## src/rtl/frame_sched_pkg.sv

```systemverilog
// Shared defaults and width helper for the servo frame step scheduler.
package frame_sched_pkg;

  localparam int unsigned FRAME_CYCLES_20MS_50MHZ = 1000000;
  localparam int unsigned DEF_N_CH                = 4;
  localparam int unsigned DEF_DIV_W               = 8;
  localparam int unsigned DEF_STEP_DEPTH          = 16;

  // Counter width for a modulus n, never narrower than one bit.
  function automatic int unsigned cnt_width(input int unsigned n);
    return (n <= 2) ? 1 : $clog2(n);
  endfunction

endpackage

```

## src/rtl/frame_prescaler.sv

```systemverilog
// Servo frame prescaler: one-cycle frame_tick every FRAME_CYCLES advancing cycles.
module frame_prescaler
  import frame_sched_pkg::*;
#(
  parameter int unsigned FRAME_CYCLES = FRAME_CYCLES_20MS_50MHZ
) (
  input  logic CLK,
  input  logic RST,
  input  logic run,
  input  logic sync,
  output logic frame_evt,
  output logic frame_tick
);

  localparam int unsigned FCNT_W = cnt_width(FRAME_CYCLES);
  localparam logic [FCNT_W-1:0] LAST = FCNT_W'(FRAME_CYCLES - 1);

  logic [FCNT_W-1:0] r_fcnt;
  logic              r_frame_tick;
  logic              w_last;

  assign w_last     = (r_fcnt == LAST);
  // Strobe for the edge that produces frame_tick, so channel pulses line up with it.
  assign frame_evt  = run & ~sync & w_last;
  assign frame_tick = r_frame_tick;

  always_ff @(posedge CLK) begin
    if (RST || sync) begin
      r_fcnt       <= '0;
      r_frame_tick <= 1'b0;
    end else if (!run) begin
      r_frame_tick <= 1'b0;
    end else if (w_last) begin
      r_fcnt       <= '0;
      r_frame_tick <= 1'b1;
    end else begin
      r_fcnt       <= r_fcnt + 1'b1;
      r_frame_tick <= 1'b0;
    end
  end

endmodule

```

## src/rtl/frame_step_scheduler.sv

```systemverilog
// Multi-channel frame-rate step-enable generator; channel i pulses every div[i]+1 frames.
// Optional per-channel step index output when STEP_CNT_EN is defined.
module frame_step_scheduler
  import frame_sched_pkg::*;
#(
  parameter int unsigned FRAME_CYCLES = FRAME_CYCLES_20MS_50MHZ,
  parameter int unsigned N_CH         = DEF_N_CH,
  parameter int unsigned DIV_W        = DEF_DIV_W
`ifdef STEP_CNT_EN
  ,
  parameter int unsigned STEP_DEPTH   = DEF_STEP_DEPTH
`endif
) (
  input  logic                  CLK,
  input  logic                  RST,
  input  logic                  run,
  input  logic                  sync,
  input  logic [N_CH-1:0]       ch_en,
  input  logic [N_CH*DIV_W-1:0] div_in,
  output logic                  frame_tick,
  output logic [N_CH-1:0]       habilitador
`ifdef STEP_CNT_EN
  ,
  output logic [N_CH*cnt_width(STEP_DEPTH)-1:0] step_idx
`endif
);

  logic w_frame_evt;

  frame_prescaler #(
    .FRAME_CYCLES(FRAME_CYCLES)
  ) u_prescaler (
    .CLK       (CLK),
    .RST       (RST),
    .run       (run),
    .sync      (sync),
    .frame_evt (w_frame_evt),
    .frame_tick(frame_tick)
  );

  for (genvar i = 0; i < N_CH; i++) begin : g_ch
    logic [DIV_W-1:0] r_cnt;
    logic             r_hab;
    logic [DIV_W-1:0] w_div;
    logic             w_fire;

    assign w_div  = div_in[i*DIV_W +: DIV_W];
    // >= so a divisor lowered below the running count fires instead of wrapping.
    assign w_fire = w_frame_evt & ch_en[i] & (r_cnt >= w_div);
    assign habilitador[i] = r_hab;

    always_ff @(posedge CLK) begin
      if (RST || sync) begin
        r_cnt <= '0;
        r_hab <= 1'b0;
      end else if (w_frame_evt) begin
        if (!ch_en[i]) begin
          r_cnt <= '0;
          r_hab <= 1'b0;
        end else if (w_fire) begin
          r_cnt <= '0;
          r_hab <= 1'b1;
        end else begin
          r_cnt <= r_cnt + 1'b1;
          r_hab <= 1'b0;
        end
      end else begin
        r_hab <= 1'b0;
      end
    end

`ifdef STEP_CNT_EN
    localparam int unsigned STEP_W = cnt_width(STEP_DEPTH);
    localparam logic [STEP_W-1:0] STEP_LAST = STEP_W'(STEP_DEPTH - 1);

    logic [STEP_W-1:0] r_step;

    assign step_idx[i*STEP_W +: STEP_W] = r_step;

    always_ff @(posedge CLK) begin
      if (RST || sync) begin
        r_step <= '0;
      end else if (w_fire) begin
        r_step <= (r_step == STEP_LAST) ? '0 : r_step + 1'b1;
      end
    end
`endif
  end

endmodule

```

## config.mk

```make
export PLATFORM = ihp-sg13g2
export DESIGN_NAME = frame_step_scheduler
export DESIGN_NICKNAME = d
export VERILOG_FILES = /design/src/rtl/frame_sched_pkg.sv /design/src/rtl/frame_prescaler.sv /design/src/rtl/frame_step_scheduler.sv
export SDC_FILE = /design/constraint.sdc
export NUM_CORES = 1
export LEC_CHECK = 0
export BUFFER_PORTS_ARGS = -buffer_cell sg13g2_buf_2
export CORE_UTILIZATION = 28
export CTS_CLUSTER_SIZE = 7
export DETAILED_ROUTE_END_ITERATION = 6
export PLACE_DENSITY = 0.42
export SETUP_SLACK_MARGIN = 0.3
export SYNTH_ARGS = -nofsm -noshare
export SYNTH_HDL_FRONTEND = slang
export SYNTH_SLANG_ARGS = --single-unit
export TNS_END_PERCENT = 50
```

## constraint.sdc

```tcl
create_clock -name CLK -period 1.9 [get_ports CLK]
set_input_delay 0.285 -clock CLK [delete_from_list [all_inputs] [get_ports CLK]]
set_output_delay 0.285 -clock CLK [all_outputs]
set_load 0.03 [all_outputs]
```

## Word-level counts from Yosys, hierarchy flattened

Cells that the tools add are included.

| word-level totals | value |
|---|---|
| flip-flop bits (word level) | 57 |
| input bits | 40 |
| output and inout port bits | 5 |
| word-level logic and storage cells | 57 |

| cells by class | value |
|---|---|
| add/subtract/negate cells | 5 |
| $lt $le $gt $ge | 4 |
| equal/unequal tests | 1 |
| multiplexer cells | 14 |
| bitwise operators | 17 |
| reduce and logical (&&, ||, !) cells | 6 |

Operators with widths:

| operator | count |
|---|---|
| 8-bit 2-to-1 mux | 8 |
| 8-bit by 1-bit adder with 8-bit output, second input constant | 4 |
| 8-bit greater-or-equal comparator | 4 |
| 20-bit by 1-bit adder with 20-bit output, second input constant | 1 |
| 20-bit equality test, second input constant | 1 |
| 20-bit 2-to-1 mux | 1 |
| 3-bit OR reduction | 4 |
| 1-bit bitwise AND | 10 |
| 1-bit NOT | 7 |
| 1-bit 2-to-1 mux | 5 |
| 2-bit OR reduction | 1 |
| 1-bit logical OR | 1 |

## Depth between registers and ports, before layout

Gate-level depths: netlist of run 1.

| logic depth | value |
|---|---|
| depth after elaboration | 7 |
| depth in mapped cells | 9 |
| depth with buffers taken out | 6 |

## By module

A second synthesis of run 1 with hierarchy kept.

| unflattened totals | value |
|---|---|
| cells, all modules | 399 |
| area, all modules | 6043.5 sq um |

Modules (own cells, without submodules):

| module | times used | cells each | area an instance (sq um) | seq. area each (sq um) |
|---|---|---|---|---|
| frame_step_scheduler | 1 | 293 | 4189.2 | 1763.6 |
| frame_prescaler | 1 | 106 | 1854.3 | 1028.8 |

## Worst setup path after synthesis of run 1

No wires, ideal clock.

| timing path | value |
|---|---|
| path type | input port to flip-flop |
| start | input run |
| end | register u_prescaler.r_fcnt[17] |
| data arrival time | 1.194 ns |
| data required time | 1.777 ns |
| setup slack | 0.582 ns |
| stages on the path | 7 |
| path buffers | 1 |
| cell sequence | nand4_1 buf_4 nor4_2 nand3_1 nor3_1 xnor2_1 nor2_1 |

RTL lines:

| item | RTL line | text |
|---|---|---|
| start: declaration | frame_step_scheduler.sv:16 | `input logic run,` |
| end signal: assignment | frame_prescaler.sv:37 | `r_fcnt <= r_fcnt + 1'b1;` |
| end: declaration | frame_prescaler.sv:18 | `logic [FCNT_W-1:0] r_fcnt;` |

## Worst setup path in the final report of run 1

| timing path | value |
|---|---|
| start | register u_prescaler.r_fcnt[16] |
| end | register g_ch[3].r_cnt[1] |

| on the way | value |
|---|---|
| longest elaborated chain between the ends | 6 |

Ends and longest elaborated chain:

| item | RTL line | text |
|---|---|---|
| 20-bit equality test (*) | frame_prescaler.sv:22 | `assign w_last = (r_fcnt == LAST);` |
| 1-bit bitwise AND (*) | frame_prescaler.sv:24 | `assign frame_evt = run & ~sync & w_last;` |
| 1-bit bitwise AND (2 in series) | frame_step_scheduler.sv:49 | `assign w_fire = w_frame_evt & ch_en[i] & (r_cnt >= w_div);` |
| 8-bit 2-to-1 mux | frame_step_scheduler.sv:60 | `end else if (w_fire) begin` |
| 8-bit 2-to-1 mux | frame_step_scheduler.sv:57 | `if (!ch_en[i]) begin` |
| end signal: assignment | frame_step_scheduler.sv:64 | `r_cnt <= r_cnt + 1'b1;` |
| end: declaration | frame_step_scheduler.sv:42 | `logic [DIV_W-1:0] r_cnt;` |

Mark *: on every way between the ends. The rest lies on a longest branch, timed or not.
A chain may end at the register's enable or synchronous reset.

==> results of run 1 <==
-- repair_timing --
action                                  4_1_cts  5_1_grt
setup buffers                                 2        2
resized for setup                             0        5
pin swaps                                     1        3
endpoints found under the setup margin        1       31
-- cell families (layout without fill, tap and decap cells) --
| family | after synthesis | count (layout) | share of synthesized area, % |
|---|---|---|---|
| AO/OA/AOI/OAI | 39 | 39 | 7.331 |
| XOR/XNOR | 45 | 45 | 11.09 |
| buffers and inverters | 41 | 111 | 4.684 |
| flip-flops | 57 | 57 | 47.43 |
| other | 1 | 57 | 0.1233 |
| AND/OR/NAND/NOR | 191 | 191 | 29.34 |
-- routing by layer --
layer | global-route usage, % | wire (microns) | vias up
Metal2 | 10.52 | 5314 | 1129
Metal4 | 0 | 26 | 0
Metal1 | - | - | 1500
Metal3 | 8.138 | 5116 | 10
Metal5 | 0 | 0 | -
-- worst min-delay path: stages --
cell and delay, ns:
buf_2 0.07, nand2_1 0.03, nor2_1 0.03
-- sequential cells by signal, summed over array words and instances, names as in the netlist --
register	count
g_ch.r_hab	4
u_prescaler.r_fcnt	20
g_ch.r_cnt	32
u_prescaler.frame_tick	1
-- cells in the final DEF (no fill, tap or decap) --
cell type / n
nand2_1: 18
buf_16: 16
and3_1: 3
dfrbpq_1: 57
xnor2_1: 27
buf_2: 46
a21oi_1: 10
and4_1: 5
nor4_2: 6
or2_1: 3
a21oi_2: 3
nand3_1: 22
nand3b_1: 3
buf_4: 2
a22oi_1: 6
nor2b_1: 10
xor2_1: 18
nor3_1: 8
tiehi: 57
nand2b_1: 24
nand4_1: 16
o21ai_1: 10
inv_1: 37
a221oi_1: 8
buf_1: 9
nor4_1: 2
nor2_1: 61
nor3_2: 2
and2_1: 7
buf_8: 1
a21o_1: 2
nor2_2: 1
-- area by class of cell --
cell class,count,area [sq um],share of cell area (%)
tie,57,413.7,5.503
timing repair buffer,57,511.7,6.807
inverter,30,163.3,2.172
clock buffer,17,749.3,9.969
sequential,57,2792,37.15
multi-input combinational,275,2849,37.90
clock inverter,7,38.10,0.5069
-- path summary, 6_finish.rpt --
| check | cells past startpoint | start | slack [ns] | to |
|---|---|---|---|---|
| setup / recovery | 9 | u_prescaler.r_fcnt[16]$_SDFFE_PP0P_ | 0.43 | g_ch[3].r_cnt[1]$_SDFFE_PP0P_ |
| hold / removal | 3 | ch_en[1] | 0.15 | g_ch[1].r_hab$_SDFF_PP0_ |
| setup reg to reg | 9 | u_prescaler.r_fcnt[16]$_SDFFE_PP0P_ | 0.43 | g_ch[3].r_cnt[1]$_SDFFE_PP0P_ |
| hold reg to reg | 2 | g_ch[1].r_cnt[7]$_SDFFE_PP0P_ | 0.29 | g_ch[1].r_cnt[7]$_SDFFE_PP0P_ |
-- power by group --
group	switching (mW)	internal (mW)
clock	0.474	1.27
combinational	0.0512	0.0388
sequential	0.000877	1.63
-- metrics by stage --
| step | utilization [%] | hold slack, ns | std cells |
|---|---|---|---|
| 6_report | 37.20 | 0.1500 | 500 |
| 5_1_grt | 37.20 | 0.1218 | 500 |
| 4_1_cts | 36.90 | 0.1268 | 498 |
| 3_5_place_dp | 32.89 | 0.2899 | 472 |
| 3_3_place_gp | 32.89 | 0.2944 | 472 |
| 2_1_floorplan | - | 0.2720 | 430 |
==> metrics.txt, run 1 <==
CTS sink count=57; Synth Flop Type=dfrbpq_1; max-cap violation count=0; failing checks=fanout limit; share of layout cells above drive strength 1=15.40%; fin crit period=1.475 ns; worst slew pin tran=0.2601 ns; Final Cell Area=7517 sq um; Clock Tree Root=buf_8; Pwr per Cell Area=460.3 nW/um^2; DP HPWL=8.218 mm; CTS tree=done; routed len/inst=20.91 microns; routed via count=2639; Synth cell types=30; critical path startpoint category=flop; die area=32400 sq um; final worst slack=0.4254 ns; worst-path fanout max=8; starting density of the core=29.14%; Vias/cell=5.278; Pwr Total=3.460 mW; Hold Crit Class=input pin to flop; Syn Inst Count=374; total count of max-transition violations in the final report=0; critical path data required time=2.07 ns; initial antenna violation count=0; num ports=45; final wirelength=10.46 mm; Iteration-0 DRC Markers=84; first-pass GRT wire length=17.03 mm; row count=37; RSZ-0062 raised after global routing=true; Setup WS pre-CTS=0.1932 ns; CTS clk-pin slew, worst paths=0.03 ns; Rel. slew slack=89.63%; Post-synth top cells=nor2_1 (62), dfrbpq_1 (57), inv_1 (30); Worst-Skew Late Latency=0.29 ns; TritonCTS buffer count=17; yosys warns=1; Area after DPL=6646 sq um; CP cell instances=nand3_1 > buf_4 > nor4_2 > and4_1 > buf_1 > buf_1 > nand2_1 > xor2_1 > nor2_1; post-synthesis sequential area ratio=47.43%; CP Capture Type=flop; Die H=180.0 microns; Total GRT Usage=4.608%; Crit path largest cell delay=0.21 ns; Routed Antenna Nets=0; die span in x=180.0 microns; largest net degree at the start of global routing=17; TAP cells=0; leading area contributor after synthesis=dfrbpq_1; H-tree depth=4; Mapped Area=5888 sq um; highest achievable clock rate=678.1 MHz; Fin Setup TNS=0 ns; Post-layout nets=535; skew final=0.01036 ns; Pre-Repair DR Iteration Count=4; number of buffers added on ports=44; CP most frequent cell=buf_1; status=complete, but fails checks; Crit-path slowest cell=dfrbpq_1; Antenna diodes=0; Setup CP Type=flop to flop; number of global-route vias before repair=2780; Data arrival, critical path=1.64 ns; final hold viol count=0; core area=20210 sq um; Avg Cell Area, Syn=15.74 sq um; Layout area overhead=27.67%; flops & latches, synth=57; most frequent cell after synthesis=nor2_1; final setup violation count=0; DRC Markers=0; Period Utilization, post-route=77.61%; Crit path max-delay family=simple AND/OR/NAND/NOR gates; # hold bufs at CTS=0; CTS max path bufs=2; max-fanout violation count=1; Filler Cells Inserted=1317; synth top area cells=dfrbpq_1 (47%), nor2_1 (7.6%), xnor2_1 (6.7%), xor2_1 (4.4%), nand2b_1 (3.7%); VDD IR max=14.94 mV; RD Place Congestion=0.5006; leak pwr=821.4 nW; total gr overflow=0; Worst Path Buf+Inv=3; Synth top area share=47.43%
(Power assumes the default switching activity.)
==> run 2: changes to the inputs <==
- PLACE_DENSITY: 0.42 -> 0.43
- clock period: 1.9 -> 1.3 ns (I/O delays scaled with it)
==> run 2 against run 1 <==
  * The flow finishes with violations (fanout limit, setup timing)
  * Design area rose by 11%
  * Count of clock-buffer cells in the layout rose by 7
  * Sequential power rose by 46%
  * Global-route usage rose by 0.40 points
  * Clock skew rose by 0.0025 ns
  * Fmax rose by 8.6%
  * Non-clock buffer count rose by 61
  * Sequential share of layout area fell by 3.5 points
  * Combinational power rose by 63%
  * Cell count rose by 14%
  * Die area did not move
  * Critical path type unchanged
  * Largest power group unchanged
==> metrics.txt, run 2 (synthesis gave the netlist of run 1 again) <==
status=complete, but fails checks; failing checks=fanout limit, setup timing; Hold Crit Class=input pin to flop; VDD IR max=10.65 mV (-29%); Reg-to-Reg Start=u_prescaler.r_fcnt[1]$_SDFFE_PP0P_; fin crit period=1.358 ns (-0.1162 ns); number of buffers added on ports=44 (unchanged); initial antenna violation count=0 (unchanged); CTS max path bufs=2 (unchanged); Crit-path slowest cell=and4_2; commonest non-fill, non-tap cells in the layout=buf_2 (58), buf_1 (57), tiehi (57); number of global-route vias before repair=3049 (+9.7%); Die H=180.0 microns (unchanged); critical path data required time=1.47 ns (-0.60 ns); Filler Cells Inserted=1297 (-1.5%); Largest regs=g_ch.r_cnt: 32 flops, u_prescaler.r_fcnt: 20 flops, g_ch.r_hab: 4 flops; row count=37 (unchanged); reg2reg path depth=7 (-2); final wirelength=11.65 mm (+11%); setup slack, reg-to-reg=-0.06 ns (-0.48 ns); Largest register FFs=32 (unchanged); Pwr per Cell Area=618.9 nW/um^2 (+34%); critical path startpoint category=flop; Total GRT Usage=5.005% (+0.40 points); Vias/cell=5.040 (-4.5%); TritonCTS buffer count=17 (unchanged); CP Capture Type=flop; largest net degree at the start of global routing=17 (unchanged); Antenna diodes=0 (unchanged); routed via count=2863 (+8.5%); Crit path largest cell delay=0.31 ns (+0.10 ns); Post-layout nets=596 (+11%); share of layout cells above drive strength 1=23.06% (+7.7 points); Worst Hold Depth=3 (unchanged); die span in x=180.0 microns (unchanged); Rel. slew slack=89.85% (+0.22 points); skew final=0.01291 ns (+0.002547 ns); DRC Markers=0 (unchanged); worst slew pin tran=0.2545 ns (-0.005572 ns); max-fanout violation count=1 (unchanged); max-cap violation count=0 (unchanged); DP HPWL=9.055 mm (+10%); CTS sink count=57 (unchanged); CTS tree=done; hold path start=ch_en[0]; TAP cells=0 (unchanged); Routed Antenna Nets=0 (unchanged); first-pass GRT wire length=18.37 mm (+7.9%); num ports=45 (unchanged); Most flops, register=g_ch.r_cnt; Pre-Repair DR Iteration Count=4 (unchanged); RD Place Congestion=0.4907 (-2.0%); die area=32400 sq um (unchanged); worst-path fanout max=6 (-2); Worst-Skew Late Latency=0.30 ns (about the same); leak pwr=781.8 nW (-4.8%); hold endpoint=g_ch[0].r_hab$_SDFF_PP0_; Layout area overhead=41.54%; final worst slack=-0.05845 ns (-0.4838 ns); Period Utilization, post-route=104.5% (+27 points); Post-Place Cells=523 (+11%); Iteration-0 DRC Markers=81 (-3.6%); routed len/inst=20.52 microns (-1.9%); Setup WS pre-CTS=-0.1459 ns (-0.3391 ns); total count of max-transition violations in the final report=0 (unchanged); H-tree depth=4 (unchanged); Post-Layout Cell Count=568 (+14%); final setup violation count=18 (+18); starting density of the core=29.14% (unchanged); RSZ-0062 raised after global routing=true; Clock Tree Root=buf_8; most common cell after layout, fill and taps aside=buf_2; CTS clk-pin slew, worst paths=0.03 ns (about the same); Pwr Total=5.158 mW (+49%); highest achievable clock rate=736.1 MHz (+8.6%); CP cell instances=nand4_1 > nor2_1 > and4_2 > buf_1 > nand4_1 > xor2_1 > nor2_1; total gr overflow=0 (unchanged); final hold viol count=0 (unchanged); core area=20210 sq um (unchanged); Setup CP Type=flop to flop; RR Endpoint=g_ch[1].r_cnt[4]$_SDFFE_PP0P_; Data arrival, critical path=1.53 ns (-0.11 ns)
run 2: changes by cell type in the layout (fill, tap and decap cells not counted), moves of 7 or more:
| cell | change |
|---|---|
| nor2_2 | +9 |
| buf_8 | +7 |
| buf_2 | +12 |
| buf_1 | +48 |
| nor2_1 | -9 |
run 2: repair_timing:
item                                    in CTS  in global routing
hold buffers                                 0                  0
endpoints found under the setup margin      51                 52
gates resized for setup                     22                 23
setup buffers                                4                 10
gates cloned                                 0                  0
pin swaps                                   19                 20
run 2: worst max path at each step:
stage	slack, ns	end	start	cells after the start
2_1_floorplan	0.09	u_prescaler.r_fcnt[17]$_SDFFE_PP0P_	run	7
3_3_place_gp	-0.15	g_ch[3].r_cnt[4]$_SDFFE_PP0P_	run	8
3_5_place_dp	-0.15	g_ch[3].r_cnt[4]$_SDFFE_PP0P_	run	8
4_1_cts	-0.03	g_ch[2].r_cnt[7]$_SDFFE_PP0P_	u_prescaler.r_fcnt[7]$_SDFFE_PP0P_	7
5_1_grt	-0.18	g_ch[1].r_cnt[4]$_SDFFE_PP0P_	u_prescaler.r_fcnt[8]$_SDFFE_PP0P_	7
6_report	-0.06	g_ch[1].r_cnt[4]$_SDFFE_PP0P_	u_prescaler.r_fcnt[1]$_SDFFE_PP0P_	7
run 2: cell type report:
| type | instances | area (sq um) | share of cell area [%] |
|---|---|---|---|
| clock buffer | 24 | 800.2 | 9.602 |
| clock inverter | 7 | 38.10 | 0.4572 |
| inverter | 30 | 163.3 | 1.960 |
| multi-input combinational | 275 | 2987 | 35.84 |
| sequential | 57 | 2803 | 33.64 |
| tie | 57 | 413.7 | 4.964 |
| timing repair buffer | 118 | 1129 | 13.54 |
run 2: routing by layer:
metal	wire length, microns	GRT usage (%)	up-vias
Metal3	5002	8.148	16
Metal4	93	0	0
Metal2	6557	12.33	1218
Metal5	0	0	-
Metal1	-	-	1629
run 2: critical path, delay by kind of cell, from the launching register on:
kind                      cells  cell delay, ns
xor gates and xnor gates      1            0.12
DFF                           1            0.18
and+or+nand+nor               5            0.83
buffers and inverters         1            0.10
run 2: where the power goes:
group / internal [mW] / switching, mW / total (mW)
Clock: 1.91 / 0.717 / 2.63
Sequential: 2.38 / 0.000628 / 2.38
Combinational: 0.0643 / 0.0821 / 0.147
run 2: per-stage QoR:
step / hold slack (ns) / util [%] / cell area, sq um / setup TNS (ns)
CTS: 0.06671 / 40.32 / 8147 / -0.2225
global route: 0.05459 / 41.24 / 8334 / -4.277
floorplan: 0.2564 / - / 6383 / 0
global placement: 0.2873 / 35.33 / 7140 / -3.237
detailed placement: 0.2926 / 35.33 / 7140 / -3.289
finish: 0.07663 / 41.24 / 8334 / -0.5126
==> run 3: changes to the inputs <==
- CORE_ASPECT_RATIO: default -> 1.1
==> run 3 against run 2 <==
  * Design area up 0.33%
  * Hold slack got worse by 0.016 ns
  * Setup slack improved by 0.041 ns
  * First-iteration DRC count is 86% higher
  * Combinational power rose by 4%
  * Utilization fell by 0.072 points
  * The flow still finishes with violations (fanout limit, setup timing)
  * Critical path type unchanged
  * Cell count grew 0.35%
==> metrics.txt, run 3 (synthesis gave the netlist of run 1 again) <==
RSZ-0062 raised after global routing=true; fin crit period=1.317 ns (-0.04104 ns); starting density of the core=28.99% (-0.15 points); final hold viol count=0 (unchanged); total count of max-transition violations in the final report=0 (unchanged); routed via count=2851 (-0.42%); final hold slack=0.06058 ns (-0.01605 ns); final wirelength=11.69 mm (+0.30%); Post-layout nets=597 (+0.17%); H-tree depth=4 (unchanged); Reg-to-Reg Start=u_prescaler.r_fcnt[16]$_SDFFE_PP0P_; CP Capture Type=flop; worst-path fanout max=2 (-4); Post-Layout Cell Count=570 (+0.35%); Pre-Repair DR Iteration Count=4 (unchanged); Clock Tree Root=buf_8; final worst slack=-0.01741 ns (+0.04104 ns); Period Utilization, post-route=101.3% (-3.2 points); first-pass GRT wire length=18.63 mm (+1.4%); largest net degree at the start of global routing=17 (unchanged); core area=20310 sq um (+0.50%); Routed Antenna Nets=0 (unchanged); RD Place Congestion=0.4841 (-1.3%); CTS clk-pin slew, worst paths=0.03 ns (about the same); worst slew pin tran=0.2416 ns (-0.01288 ns); failing checks=fanout limit, setup timing; VDD IR max=14.31 mV (+34%); Largest register FFs=32 (unchanged); Most flops, register=g_ch.r_cnt; Hold Crit Class=input pin to flop; CTS sink count=57 (unchanged); # hold bufs at CTS=0 (unchanged); max-fanout violation count=1 (unchanged); routed len/inst=20.51 microns (about the same); Crit-path slowest cell=nor4_2; number of buffers added on ports=44 (unchanged); Setup CP Type=flop to flop; Final Cell Area=8361 sq um (+0.33%); number of global-route vias before repair=3014 (-1.1%); Crit path largest cell delay=0.20 ns (-0.11 ns); CP Launch Point=u_prescaler.r_fcnt[16]$_SDFFE_PP0P_; Post-Place Cells=521 (-0.38%); leak pwr=789.7 nW (+1.0%); Die H=187.1 microns (+3.9%); skew final=0.006640 ns (-0.006270 ns); Iteration-0 DRC Markers=151 (+86%); die span in x=173.3 microns (-3.7%); Pwr per Cell Area=618.8 nW/um^2 (about the same); critical path data required time=1.47 ns (about the same); Pwr Total=5.174 mW (+0.31%); CP cell instances=nand3_1 > nor4_2 > buf_1 > nand4_1 > buf_2 > nor4_2 > buf_2 > xnor2_1 > nor2_1; Layout area overhead=42.00%; commonest non-fill, non-tap cells in the layout=buf_1 (60), tiehi (57), buf_2 (55); Antenna diodes=0 (unchanged); initial antenna violation count=0 (unchanged); Fin Setup TNS=-0.04260 ns (+0.4700 ns); highest achievable clock rate=759.1 MHz (+3.1%); Area after DPL=7161 sq um (+0.31%); TritonCTS buffer count=17 (unchanged); max-cap violation count=0 (unchanged); Total GRT Usage=5.246% (+0.24 points); hold path start=ch_en[1]; most common cell after layout, fill and taps aside=buf_1; final setup violation count=5 (-13); die area=32410 sq um (about the same); total gr overflow=0 (unchanged); row count=39 (+5.4%); critical path startpoint category=flop; Largest regs=g_ch.r_cnt: 32 flops, u_prescaler.r_fcnt: 20 flops, g_ch.r_hab: 4 flops; DRC Markers=0 (unchanged); CTS tree=done; Vias/cell=5.002 (-0.77%); Data arrival, critical path=1.49 ns (-0.04 ns); num ports=45 (unchanged); TAP cells=0 (unchanged); Worst-Skew Late Latency=0.30 ns (about the same); share of layout cells above drive strength 1=22.81% (-0.26 points); Rel. slew slack=90.36% (+0.51 points); DP HPWL=8.886 mm (-1.9%); status=complete, but fails checks; CTS max path bufs=2 (unchanged)
[run 3: cell count changes in the layout (fill, tap and decap cells not counted)]
cell | previous run | this run
nor3_1 | 2 | 1
dfrbpq_1 | 51 | 53
nor3_2 | 8 | 9
a21oi_1 | 9 | 8
nor2b_1 | 9 | 10
and4_1 | 4 | 3
nor2b_2 | 1 | 0
a21oi_2 | 4 | 5
buf_16 | 17 | 16
buf_2 | 58 | 55
dfrbpq_2 | 6 | 4
buf_8 | 8 | 11
and4_2 | 1 | 2
buf_1 | 57 | 60
[run 3: critical path, delay by kind of cell (launching register included)]
kind | cells | cell delay [ns]
buffers and inverters | 3 | 0.37
and+or+nand+nor | 5 | 0.57
xor gates and xnor gates | 1 | 0.08
DFF | 1 | 0.18
[run 3: area by class of cell]
cell class,count,area [sq um]
Clock inverter,7,38.10
Multi-Input combinational cell,275,2997
Fill cell,1287,11950
Tie cell,57,413.7
Timing Repair Buffer,119,1141
Sequential cell,57,2800
Inverter,30,163.3
Clock buffer,25,807.4
[run 3: per-layer routing]
metal	wire, microns	global-route usage [%]	up-vias
Metal5	0	0	-
Metal4	208	0	0
Metal3	4494	7.405	34
Metal2	6985	14.59	1188
Metal1	-	-	1629
[run 3: stage by stage]
| step | utilization [%] | worst slack, ns |
|---|---|---|
| floorplan | - | 0.08910 |
| global placement | 35.26 | -0.1553 |
| detailed placement | 35.26 | -0.1519 |
| CTS | 40.33 | -0.03363 |
| global route | 41.17 | -0.1366 |
| finish | 41.17 | -0.01741 |
[run 3: power breakdown]
part	internal, mW	switching (mW)
registers	2.38	0.000648
logic	0.0704	0.0828
clock network	1.92	0.717
total	4.37	0.800
[run 3: timing repair]
item,in CTS,in global routing
setup endpoints to repair,50,52
gates cloned,0,0
setup buffers,9,8
resized for setup,21,19
pin swaps,30,23
[run 3: final timing paths]
kind	end	slack [ns]	cells after the start
worst min-delay path	g_ch[1].r_hab$_SDFF_PP0_	0.06	3
worst max-delay path	g_ch[3].r_cnt[6]$_SDFFE_PP0P_	-0.02	9
worst max register to register	g_ch[3].r_cnt[6]$_SDFFE_PP0P_	-0.02	9
worst min register to register	g_ch[3].r_cnt[7]$_SDFFE_PP0P_	0.30	2
